`config.mk`:
```
export PLATFORM = asap7
export DESIGN_NAME = hub75_rx_monitor
export DESIGN_NICKNAME = d
export VERILOG_FILES = /design/src/rtl/hub75_rx_monitor.sv
export SDC_FILE = /design/constraint.sdc
export NUM_CORES = 1
export LEC_CHECK = 0
export ABC_AREA = 1
export BUFFER_PORTS_ARGS = -buffer_cell BUFx2_ASAP7_75t_R
export CORE_UTILIZATION = 51
export CORNER = BC
export CTS_CLUSTER_SIZE = 14
export DETAILED_ROUTE_END_ITERATION = 12
export GPL_TIMING_DRIVEN = 0
export PLACE_DENSITY = 0.82
export SLEW_MARGIN = 20
export SYNTH_ARGS = -nofsm -noshare
export SYNTH_HDL_FRONTEND = slang
export SYNTH_SLANG_ARGS = --single-unit
```
`constraint.sdc`:
```
# times in ps, capacitances in fF
create_clock -name clk -period 425 [get_ports clk]
set_input_delay 85 -clock clk [delete_from_list [all_inputs] [get_ports clk]]
set_output_delay 85 -clock clk [all_outputs]
set_load 0.5 [all_outputs]
```
`src/rtl/hub75_rx_monitor.sv`:
```
// hub75_rx_monitor
//   Panel-side receiver model for a HUB75 link. All panel inputs are brought
//   into clk through 2-FF synchronisers; the shift stream is deserialised into
//   per-pixel strobes, each latched row is reported with its pixel count and
//   OE on-time, and protocol violations are collected in sticky flags.
//
// Ports
//   clk, rst            system clock, asynchronous active-low reset
//   CLK_MOD, LAT, OE    HUB75 shift clock, latch, output enable (active-low)
//   A, B                row address, row = {B,A}
//   R1..B2              colour bits of the upper and lower half
//   err_clr             1-cycle pulse clearing err_flags
//   pix_valid/col/data  pixel strobe, column index, {R1,G1,B1,R2,G2,B2}
//   line_valid/row/len  row-latched strobe, {B,A}, pixels since previous latch
//   line_oe_cnt         clk cycles with OE low since previous latch (saturating)
//   err_flags           sticky {timeout, lat_during_oe, short_row, overflow}
module hub75_rx_monitor #(
  parameter int COLS     = 64,
  parameter int TIMEOUT  = 4096,
  parameter int OE_CNT_W = 16
) (
  input  logic                       clk,
  input  logic                       rst,
  input  logic                       CLK_MOD,
  input  logic                       LAT,
  input  logic                       OE,
  input  logic                       A,
  input  logic                       B,
  input  logic                       R1,
  input  logic                       G1,
  input  logic                       B1,
  input  logic                       R2,
  input  logic                       G2,
  input  logic                       B2,
  input  logic                       err_clr,
  output logic                       pix_valid,
  output logic [$clog2(COLS)-1:0]    pix_col,
  output logic [5:0]                 pix_data,
  output logic                       line_valid,
  output logic [1:0]                 line_row,
  output logic [$clog2(COLS+1)-1:0]  line_len,
  output logic [OE_CNT_W-1:0]        line_oe_cnt,
  output logic [3:0]                 err_flags
);

  localparam int COL_W  = $clog2(COLS);
  localparam int LEN_W  = $clog2(COLS+1);
  localparam int IDLE_W = $clog2(TIMEOUT);

  typedef enum logic {SYNC_WAIT, RUN} state_t;

  // bit map: 10 CLK_MOD, 9 LAT, 8 OE, 7 B, 6 A, 5:0 RGB
  logic [10:0]         pad_vec, sync1, sync2;
  logic [1:0]          prev;
  state_t              state;
  logic [LEN_W-1:0]    col, col_acc;
  logic [OE_CNT_W-1:0] oe_cnt, oe_acc;
  logic [IDLE_W-1:0]   idle;
  logic                clk_rise, lat_rise, pix_ok, oe_low, idle_hit;
  logic [3:0]          new_err;

  assign pad_vec = {CLK_MOD, LAT, OE, B, A, R1, G1, B1, R2, G2, B2};

  always_ff @(posedge clk or negedge rst) begin
    if (!rst) begin
      sync1 <= '0;
      sync2 <= '0;
    end else begin
      sync1 <= pad_vec;
      sync2 <= sync1;
    end
  end

  always_comb begin
    clk_rise = sync2[10] & ~prev[1];
    lat_rise = sync2[9] & ~prev[0];
    oe_low   = ~sync2[8];
    pix_ok   = clk_rise && (col < LEN_W'(COLS));
    // a pixel arriving together with LAT belongs to the row being latched
    col_acc  = col + LEN_W'(pix_ok);
    oe_acc   = (oe_low && (oe_cnt != '1)) ? oe_cnt + 1'b1 : oe_cnt;
    idle_hit = (idle == IDLE_W'(TIMEOUT-1)) && !clk_rise && !lat_rise;
    new_err  = '0;
    if (state == RUN) begin
      new_err[0] = clk_rise && !pix_ok;
      new_err[1] = lat_rise && (col_acc != LEN_W'(COLS));
      new_err[2] = lat_rise && oe_low;
      new_err[3] = idle_hit;
    end
  end

  always_ff @(posedge clk or negedge rst) begin
    if (!rst) begin
      state       <= SYNC_WAIT;
      prev        <= '0;
      col         <= '0;
      oe_cnt      <= '0;
      idle        <= '0;
      pix_valid   <= 1'b0;
      pix_col     <= '0;
      pix_data    <= '0;
      line_valid  <= 1'b0;
      line_row    <= '0;
      line_len    <= '0;
      line_oe_cnt <= '0;
      err_flags   <= '0;
    end else begin
      pix_valid  <= 1'b0;
      line_valid <= 1'b0;
      prev       <= sync2[10:9];
      // set beats clear when both happen in one cycle
      err_flags  <= (err_flags & {4{~err_clr}}) | new_err;
      case (state)
        SYNC_WAIT: begin
          idle <= '0;
          if (lat_rise) begin
            state  <= RUN;
            col    <= '0;
            oe_cnt <= '0;
          end
        end
        RUN: begin
          if (pix_ok) begin
            pix_valid <= 1'b1;
            pix_col   <= col[COL_W-1:0];
            pix_data  <= sync2[5:0];
          end
          if (lat_rise) begin
            line_valid  <= 1'b1;
            line_row    <= sync2[7:6];
            line_len    <= col_acc;
            line_oe_cnt <= oe_acc;
            col         <= '0;
            oe_cnt      <= '0;
          end else begin
            col    <= col_acc;
            oe_cnt <= oe_acc;
          end
          if (clk_rise || lat_rise) begin
            idle <= '0;
          end else if (idle_hit) begin
            state  <= SYNC_WAIT;
            col    <= '0;
            oe_cnt <= '0;
            idle   <= '0;
          end else begin
            idle <= idle + 1'b1;
          end
        end
        default: state <= SYNC_WAIT;
      endcase
    end
  end

endmodule

```
=== Word-level counts from Yosys, hierarchy flattened ===
Cells that the tools add are included.

* Input bits: 14
* Flip-flop bits (word level): 103
* Output and inout port bits: 43

* Bitwise gates (word level): 9
* Equality and inequality tests: 4
* $lt $le $gt $ge: 1
* Add/subtract/negate cells: 3
* Reductions and logical operators: 13
* Mux-type cells: 22

{| class="wikitable"
|+ Operator list
! operator !! number
|-
| 2-to-1 mux 16 bit || 5
|-
| case mux 16 bit (2 select lines) || 1
|-
| 2-to-1 mux 7 bit || 4
|-
| 2-to-1 mux 12 bit || 2
|-
| case mux 12 bit (2 select lines) || 1
|-
| adder 16 x 1 -> 16 bit, second input constant || 1
|-
| inequality test 16 bit, second input constant || 1
|-
| case mux 7 bit (2 select lines) || 1
|-
| adder 12 x 1 -> 12 bit, second input constant || 1
|-
| equality test 12 bit, second input constant || 1
|-
| adder 7 x 1 -> 7 bit || 1
|-
| logical AND 1 bit || 7
|-
| less-than comparator 7 bit, second input constant || 1
|-
| inequality test 7 bit, second input constant || 1
|-
| 2-to-1 mux 1 bit || 6
|-
| inverter 1 bit || 5
|-
| AND 4 bit || 1
|-
| 2-to-1 mux 4 bit || 1
|-
| bitwise OR 4 bit || 1
|-
| AND reduction 2 bit || 2
|-
| zero test 1 bit || 3
|-
| AND 1 bit || 2
|-
| inequality test 2 bit, second input constant || 1
|-
| case mux 1 bit (2 select lines) || 1
|-
| logical OR 1 bit || 1
|}

=== Logic depth before layout (Yosys ltp) ===
Gate-level depths: netlist of run 1.

* Word-level depth: 8
* Gate-level depth with buffers: 10
* Mapped depth without buffers: 9

=== Least setup slack after synthesis of run 1 ===
No wires, ideal clock.

* Path kind: flip-flop to flip-flop
* Start point: register oe_cnt[6]
* End point: register line_oe_cnt[8]
* Slack: 223.9 ps
* Data arrival time: 186.5 ps
* Stages on the path, launching flop included: 10
* Required time: 410.4 ps
* Period minus slack after synthesis: 201.1 ps
* Cell sequence: DFFASRHQNx1 NOR2x1 NAND2x1 NOR2x1 AOI21x1 BUFx6f NAND2x1 XOR2x1 NOR2x1 AO21x2

* Word-level cells in the longest chain between the ends: 3
* Elaborated cells between the ends (all ways): 4
* Classes of those cells: 1 x add/sub; 1 x eq/ne; 1 x mux; 1 x reduce/logical

{| class="wikitable"
|+ Ends and longest elaborated chain
! item !! line !! RTL
|-
| start, declared || 57 || <nowiki>logic [OE_CNT_W-1:0] oe_cnt, oe_acc;</nowiki>
|-
| start signal, assigned || 97 || <nowiki>oe_cnt <= '0;</nowiki>
|-
| start signal, assigned || 119 || <nowiki>oe_cnt <= '0;</nowiki>
|-
| start signal, assigned || 134 || <nowiki>oe_cnt <= '0;</nowiki>
|-
| branches (longest 2 deep; another with adder 16 x 1 -> 16 bit) || - ||
|-
| 2-to-1 mux 16 bit * || 81 || <nowiki>oe_acc = (oe_low && (oe_cnt != '1)) ? oe_cnt + 1'b1 : oe_cnt;</nowiki>
|-
| end signal, assigned || 105 || <nowiki>line_oe_cnt <= '0;</nowiki>
|-
| end signal, assigned || 132 || <nowiki>line_oe_cnt <= oe_acc;</nowiki>
|-
| end, declared || 42 || <nowiki>output logic [OE_CNT_W-1:0] line_oe_cnt,</nowiki>
|}

Every way passes the cells marked *.
A chain may end at the register's enable or synchronous reset.

=== Final worst setup path of run 1 ===
* Start point: register oe_cnt[2]
* End point: register line_oe_cnt[8]

Same word-level chain as after synthesis.

==> out/qor.csv, run 1 <==
stage;metric;value;unit
status;outcome;completed;
routing;Avg WL per Cell;1.575;um
sta;final worst slack;206.1;ps
routing;DRT antenna net count;0;
critical_path;CP startpoint;oe_cnt[2]$_DFFE_PN0P_;
sta;Tcrit/Tclk final;51.50;%
logic_synthesis;sequential cell area fraction in the yosys report;56.17;%
critical_path;FF-to-FF Start;oe_cnt[2]$_DFFE_PN0P_;
clock_tree;CTS root buffer;BUFx4;
finish;share of post-route cells with drive strength above 1;21.92;%
place;pre-CTS setup slack;212.5;ps
power_and_ir_drop;Clock Power Share;29.8;%
die;Core Area;131.7;um^2
sta;final hold violations;0;
clock_tree;CTS tree;built;
clock_tree;# hold bufs at CTS;0;
logic_synthesis;Warnings, synthesis;1;
critical_path;FF-to-FF setup slack;206;ps
logic_synthesis;Post-Syn Area;69.52;um^2
logic_synthesis;top post-synthesis cells by area;DFFASRHQNx1, NOR2x1, INVx1;
sta;RSZ-0062 raised after global routing;false;
critical_path;worst-case reg-to-reg path depth;9;
die;io pins;57;
finish;area grow syn2layout;19.04;%
critical_path;Worst Path Required;462;ps
critical_path;Worst path slowest cell;DFFASRHQNx1;
die;die area;187.0;um^2
die;Die Y;13.68;um
clock_tree;post_cts resized;0;
power_and_ir_drop;Int Pwr;423.9;uW
routing;total wire length;1.117;mm
power_and_ir_drop;sequential cell fraction of total power;48.1;%
power_and_ir_drop;Net Switching;233.1;uW
logic_synthesis;Async S/R FF share, synth;100.0;%
grt;pin count of the biggest net entering global routing;52;
clock_tree;H-Tree Depth;3;
critical_path;CP endpoint kind;flop;
routing;drt drc;0;
hold_path;HP Class;flop to flop;
logic_synthesis;post-synth top area cell;DFFASRHQNx1;
finish;# diodes;0;
critical_path;Critical Path Stages;9;
place;PortBufs;56;
grt;gr ovfl total;0;
power_and_ir_drop;Worst VDD drop;0.002820;V
grt;first-pass GRT wire length;1.904;mm
power_and_ir_drop;pwr/cell area;7940;nW/um^2
logic_synthesis;Syn Inst Count;449;
clock_tree;Sink Count;103;
routing;total iterations of the first detailed-routing run;2;
logic_synthesis;Yosys top cell area share;56.17;%
critical_path;Crit path arrival time;255;ps
logic_synthesis;post-synthesis cell type count;30;
routing;via count;4151;
critical_path;CP Cell Sequence;NOR2x1 -> NAND2x1 -> NOR2x1 -> AOI21x1 -> BUFx6f -> NAND2x1 -> XOR2x1 -> NOR2x1 -> AO21x2;
routing;DRC marker count from the first detailed-route iteration;111;
sta;Slew headroom;76.38;%
die;Core Rows;42;
flow_run;Max Cap Viol;0;
critical_path;Worst Setup EP;line_oe_cnt[8]$_DFFE_PN0P_;
power_and_ir_drop;static leakage;36.62;nW
power_and_ir_drop;combinational power share;22.1;%
clock_tree;clock latency on the worst-skew pair;49;ps
sta;Slew @ Worst Pin;75.58;ps
logic_synthesis;syn_area_per_cell;0.1548;um^2
clock_tree;CTS clk-pin slew, worst paths;25;ps
grt;vias in the first global route;4094;
critical_path;Crit path top cell by count;NOR2x1;
critical_path;Worst Setup Start Kind;flop;
sta;setup tns final;0;ps
critical_path;reg2reg end;line_oe_cnt[8]$_DFFE_PN0P_;
sta;Fmax achieved;4.568;GHz
place;DP Wirelength;847.7;um
clock_tree;Post-CTS Setup Bufs;0;
clock_tree;CTS Buffer Depth;2;
critical_path;CP Max Fanout;10;
routing;Via-to-Cell Ratio;5.855;
die;die width;13.68;um
critical_path;CP Buf/Inv Count;1;
sta;Final setup viols;0;
logic_synthesis;Top FF cell, synth;DFFASRHQNx1;
sta;min Tclk post-route;218.9;ps
place;Final GP Congestion;0.5370;
power_and_ir_drop;switching part of the total power;35.48;%
grt;GRT Resource Usage Total;7.922;%
die;Starting Density;52.80;%
critical_path;cell class contributing the biggest share of worst-path delay;simple AND/OR/NAND/NOR gates;
sta;final max-slew violation count;0;
finish;Nets;634;
sta;clk_skew;4.013;ps
logic_synthesis;post-synthesis register bit count;103;
critical_path;WS Path Type;flop to flop;
critical_path;Max stage delay on crit path;56;ps
clock_tree;TritonCTS Buffers;9;
-- logic make-up after synthesis --
family	after synthesis	share of synthesized area [%]
AO/OA/AOI/OAI	80	12.27
XOR/XNOR	22	5.096
buffers and inverters	105	7.466
flip-flops	103	56.17
other	1	0.06292
AND/OR/NAND/NOR	138	18.94
-- how the worst min path moves through the flow --
stage / from / end / slack, ps / cells after the start
after floorplan: sync1[0]$_DFF_PN0_ / sync2[0]$_DFF_PN0_ / 31 / 1
after global placement: sync1[9]$_DFF_PN0_ / sync2[9]$_DFF_PN0_ / 31 / 1
after detailed placement: sync1[2]$_DFF_PN0_ / sync2[2]$_DFF_PN0_ / 31 / 1
after CTS: sync1[5]$_DFF_PN0_ / sync2[5]$_DFF_PN0_ / 30 / 1
after global routing: B2 / sync1[0]$_DFF_PN0_ / 27 / 1
final: sync1[5]$_DFF_PN0_ / sync2[5]$_DFF_PN0_ / 29 / 1
-- sequential cells by signal (all words and copies together), names as in the netlist --
signal       cells
col              7
err_flags        4
idle            12
line_len         7
line_oe_cnt     16
line_row         2
line_valid       1
oe_cnt          16
pix_col          6
pix_data         6
pix_valid        1
prev             2
state            1
sync1           11
sync2           11
-- Yosys cell counts (3+ instances only) --
cell / count
BUFx2: 7
NAND2x2: 4
OR2x2: 9
NOR2x1: 63
OA21x2: 8
XOR2x2: 17
XNOR2x2: 4
OR4x1: 3
NAND2x1: 45
AO21x1: 24
AND3x1: 5
AOI21x1: 15
DFFASRHQNx1: 103
OAI21x1: 28
BUFx6f: 3
INVx1: 93
-- layout make-up --
type / count / area, um^2
fillers: 665 / 48.90
flip-flops and latches: 103 / 39.05
multi-input cells: 240 / 25.24
repair buffers: 58 / 4.739
tie cells: 103 / 4.505
inverters: 93 / 4.068
well taps: 84 / 2.449
plain buffers: 12 / 1.123
clock buffers: 9 / 0.9185
clock inverters: 7 / 0.6707
-- power groups by stage --
stage | Clock, mW | Sequential, mW | Combinational [mW]
detailed placement | 0 | 0.325 | 0.145
global route | 0.208 | 0.318 | 0.154
CTS | 0.199 | 0.316 | 0.146
global placement | 0 | 0.325 | 0.140
finish | 0.196 | 0.316 | 0.145
floorplan | 0 | 0.322 | 0.102
-- placed cells by master, fill, tap and decap left out, types with 2 or more instances in the layout --
master / netlist / layout
NAND2x2: 4 / 4
AO21x1: 24 / 24
NOR2x2: 2 / 2
INVx5: 0 / 5
XOR2x2: 17 / 17
AO32x1: 2 / 2
NAND3x2: 2 / 2
DFFASRHQNx1: 103 / 103
OAI21x1: 28 / 28
BUFx3: 2 / 3
XNOR2x2: 4 / 4
OR4x1: 3 / 3
INVx1: 93 / 93
BUFx6f: 3 / 3
AND3x1: 5 / 5
NOR2x1: 63 / 63
BUFx4: 0 / 9
BUFx2: 7 / 62
TIEHIx1: 1 / 103
OA21x2: 8 / 8
BUFx16f: 0 / 2
AOI21x1: 15 / 15
NAND2x1: 45 / 45
OR2x2: 9 / 9
-- metal layers --
metal  track usage [%]  wire, um  vias up
M1                   -         -     1583
M2               18.15       411     2303
M3               15.98       555      232
M4               2.894       116       33
M5               2.001        33        0
M6                   0         0        0
M7                   0         0        -
-- metrics by stage --
stage / instance area (um^2) / utilization [%] / hold WS, ps / power, mW / instances
final: 82.76 / 62.86 / 28.95 / 0.6570 / 709
after global routing: 82.76 / 62.86 / 27.47 / 0.6799 / 709
after CTS: 82.76 / 62.86 / 29.52 / 0.6605 / 709
after detailed placement: 81.17 / 61.65 / 31.05 / 0.4694 / 693
after global placement: 80.51 / 61.15 / 30.94 / 0.4647 / 691
after floorplan: 73.98 / - / 30.83 / 0.4241 / 551
Note: power is estimated with default switching activity, not from simulation.
==> inputs of run 2 (changes only) <==
--- a/config.mk
+++ b/config.mk
@@ -12,7 +12,7 @@
 export CTS_CLUSTER_SIZE = 14
 export DETAILED_ROUTE_END_ITERATION = 12
 export GPL_TIMING_DRIVEN = 0
-export PLACE_DENSITY = 0.82
+export PLACE_DENSITY = 0.85
 export SLEW_MARGIN = 20
 export SYNTH_ARGS = -nofsm -noshare
 export SYNTH_HDL_FRONTEND = slang
==> constraint.sdc (replaced) <==
# times in ps, capacitances in fF
create_clock -name clk -period 180 [get_ports clk]
set_input_delay 36 -clock clk [delete_from_list [all_inputs] [get_ports clk]]
set_output_delay 36 -clock clk [all_outputs]
set_load 0.5 [all_outputs]
==> out/qor.csv, run 2 (same netlist as run 1, synthesis figures left out) <==
stage;metric;value;unit
sta;final hold violations;0;
power_and_ir_drop;Tot Pwr;1.652;mW
sta;Slew @ Worst Pin;84.22;ps
grt;vias in the first global route;4388;
sta;clk_skew;3.821;ps
grt;first-pass GRT wire length;2.010;mm
clock_tree;CTS Buffer Depth;2;
place;PortBufs;56;
die;die width;13.68;um
die;Core Rows;42;
routing;M2 WL;420;um
critical_path;Worst Setup Start Kind;flop;
power_and_ir_drop;Int Pwr;1.086;mW
finish;fillcell total;618;
critical_path;Crit path arrival time;234;ps
routing;total iterations of the first detailed-routing run;3;
clock_tree;CTS clk-pin slew, worst paths;24;ps
power_and_ir_drop;Net Switching;565.8;uW
clock_tree;TritonCTS Buffers;9;
critical_path;cell class contributing the biggest share of worst-path delay;simple AND/OR/NAND/NOR gates;
finish;area grow syn2layout;30.66;%
routing;total wire length;1.215;mm
clock_tree;Sink Count;103;
sta;Tcrit/Tclk final;109.8;%
die;Core Area;131.7;um^2
power_and_ir_drop;switching part of the total power;34.24;%
power_and_ir_drop;combinational power share;25.3;%
grt;gr ovfl total;0;
place;Final GP Congestion;0.5232;
sta;Fmax achieved;5.058;GHz
sta;final worst slack;-17.69;ps
power_and_ir_drop;sequential cell fraction of total power;44.8;%
critical_path;CP endpoint kind;flop;
critical_path;CP Max Fanout;5;
power_and_ir_drop;Worst VDD drop;0.006060;V
critical_path;Worst Path Required;216;ps
clock_tree;H-Tree Depth;3;
status;failing checks;setup timing;
finish;most frequent cells in the layout;DFFASRHQNx1, TIEHIx1, INVx1;
routing;Via-to-Cell Ratio;5.714;
place;DP Wirelength;835;um
clock_tree;CTS tree;built;
status;outcome;complete, but fails checks;
power_and_ir_drop;static leakage;45.39;nW
sta;min Tclk post-route;197.7;ps
routing;Avg WL per Cell;1.546;um
sta;RSZ-0062 raised after global routing;true;
grt;pin count of the biggest net entering global routing;49;
hold_path;HP Class;input port to flop;
routing;routed length on M3;640;um
finish;# diodes;0;
finish;Nets;711;
finish;top flop regs;line_oe_cnt (16), oe_cnt (16), idle (12);
sta;final max-slew violation count;0;
routing;Detail Route M4 WL;121;um
die;die area;187.0;um^2
power_and_ir_drop;pwr/cell area;18190;nW/um^2
finish;Core Util, Final;68.99;%
finish;share of post-route cells with drive strength above 1;32.91;%
clock_tree;clock latency on the worst-skew pair;50;ps
routing;drt drc;0;
clock_tree;CTS root buffer;BUFx4;
die;Starting Density;52.80;%
sta;Slew headroom;73.68;%
power_and_ir_drop;Clock Power Share;29.8;%
critical_path;Worst path slowest cell;DFFASRHQNx1;
sta;Final setup viols;41;
routing;DRT antenna net count;0;
critical_path;CP Buf/Inv Count;1;
grt;GRT Resource Usage Total;8.430;%
routing;via count;4491;
sta;setup tns final;-300.8;ps
routing;DRC marker count from the first detailed-route iteration;139;
critical_path;Max stage delay on crit path;49;ps
die;Die Y;13.68;um
flow_run;Max Cap Viol;0;
critical_path;WS Path Type;flop to flop;
critical_path;CP Cell Sequence;NOR2x1 -> NAND2x1 -> NOR2x2 -> AOI21x1 -> BUFx6f -> NAND3x2 -> NOR2x1 -> XOR2x2 -> AOI21x1;
die;io pins;57;
routing;Top Layer Used;M5;
## run 2: changes by cell type in the layout (fill, tap and decap cells not counted), sizes merged
cell | previous run | this run
BUF | 79 | 157
INV | 100 | 98
CKINVDC | 0 | 1
## run 2: area by class of cell
| cell class | instances | area (um^2) | area share, % |
|---|---|---|---|
| Inverter | 93 | 4.141 | 4.559 |
| Clock buffer | 10 | 1.152 | 1.268 |
| Timing Repair Buffer | 135 | 11.47 | 12.63 |
| Clock inverter | 6 | 0.7873 | 0.8668 |
| Buffer | 12 | 1.341 | 1.477 |
| Tap cell | 84 | 2.449 | 2.697 |
| Multi-Input combinational cell | 240 | 25.94 | 28.56 |
| Sequential cell | 103 | 39.05 | 42.99 |
| Tie cell | 103 | 4.505 | 4.960 |
## run 2: power by group through the flow
stage               logic [mW]  clock network, mW  registers [mW]
CTS                      0.398              0.496           0.740
detailed placement       0.346                  0           0.767
global route             0.440              0.520           0.744
global placement         0.334                  0           0.767
finish                   0.419              0.493           0.741
floorplan                0.245                  0           0.761
## run 2: metrics by stage
step                cells  hold slack (ps)  instance area (um^2)  setup WS (ps)
global placement      691            31.00                 80.90         -27.40
finish                786            4.955                 90.83         -17.69
global route          786            2.225                 90.83         -25.20
CTS                   769            1.641                 89.03         -18.03
floorplan             551            19.10                 74.37         -19.35
detailed placement    693            31.05                 81.56         -29.53
## run 2: per-layer routing
metal  GRT usage [%]  vias up
M7                 0        -
M6                 0        0
M5             2.683        0
M4             2.524       38
M3             17.47      250
M2             18.77     2465
M1                 -     1738
## run 2: repair_timing
item,in CTS,in global routing
hold buffers,26,1
pin swaps,25,17
hold endpoints to repair,33,1
resized for setup,15,13
setup endpoints to repair,64,62
setup buffers,32,13
gates cloned,2,3
## run 2: worst register-to-register path, stage by stage (launching register included)
cell         delay, ps
DFFASRHQNx1         49
NOR2x1              15
NAND2x1             16
NOR2x2              11
AOI21x1             12
BUFx6f              19
NAND3x2             14
NOR2x1              15
XOR2x2              24
AOI21x1              9
## run 2: final timing paths
kind	start	endpoint	slack (ps)	cells past startpoint
worst max-delay path	oe_cnt[4]$_DFFE_PN0P_	line_oe_cnt[13]$_DFFE_PN0P_	-18	9
worst min-delay path	B1	sync1[3]$_DFF_PN0_	5	3
worst max register to register	oe_cnt[4]$_DFFE_PN0P_	line_oe_cnt[13]$_DFFE_PN0P_	-18	9
worst min register to register	sync1[2]$_DFF_PN0_	sync2[2]$_DFF_PN0_	30	1
max in group asynchronous	rst	pix_data[1]$_DFFE_PN0P_	107	4
min in group asynchronous	rst	oe_cnt[1]$_DFFE_PN0P_	11	3
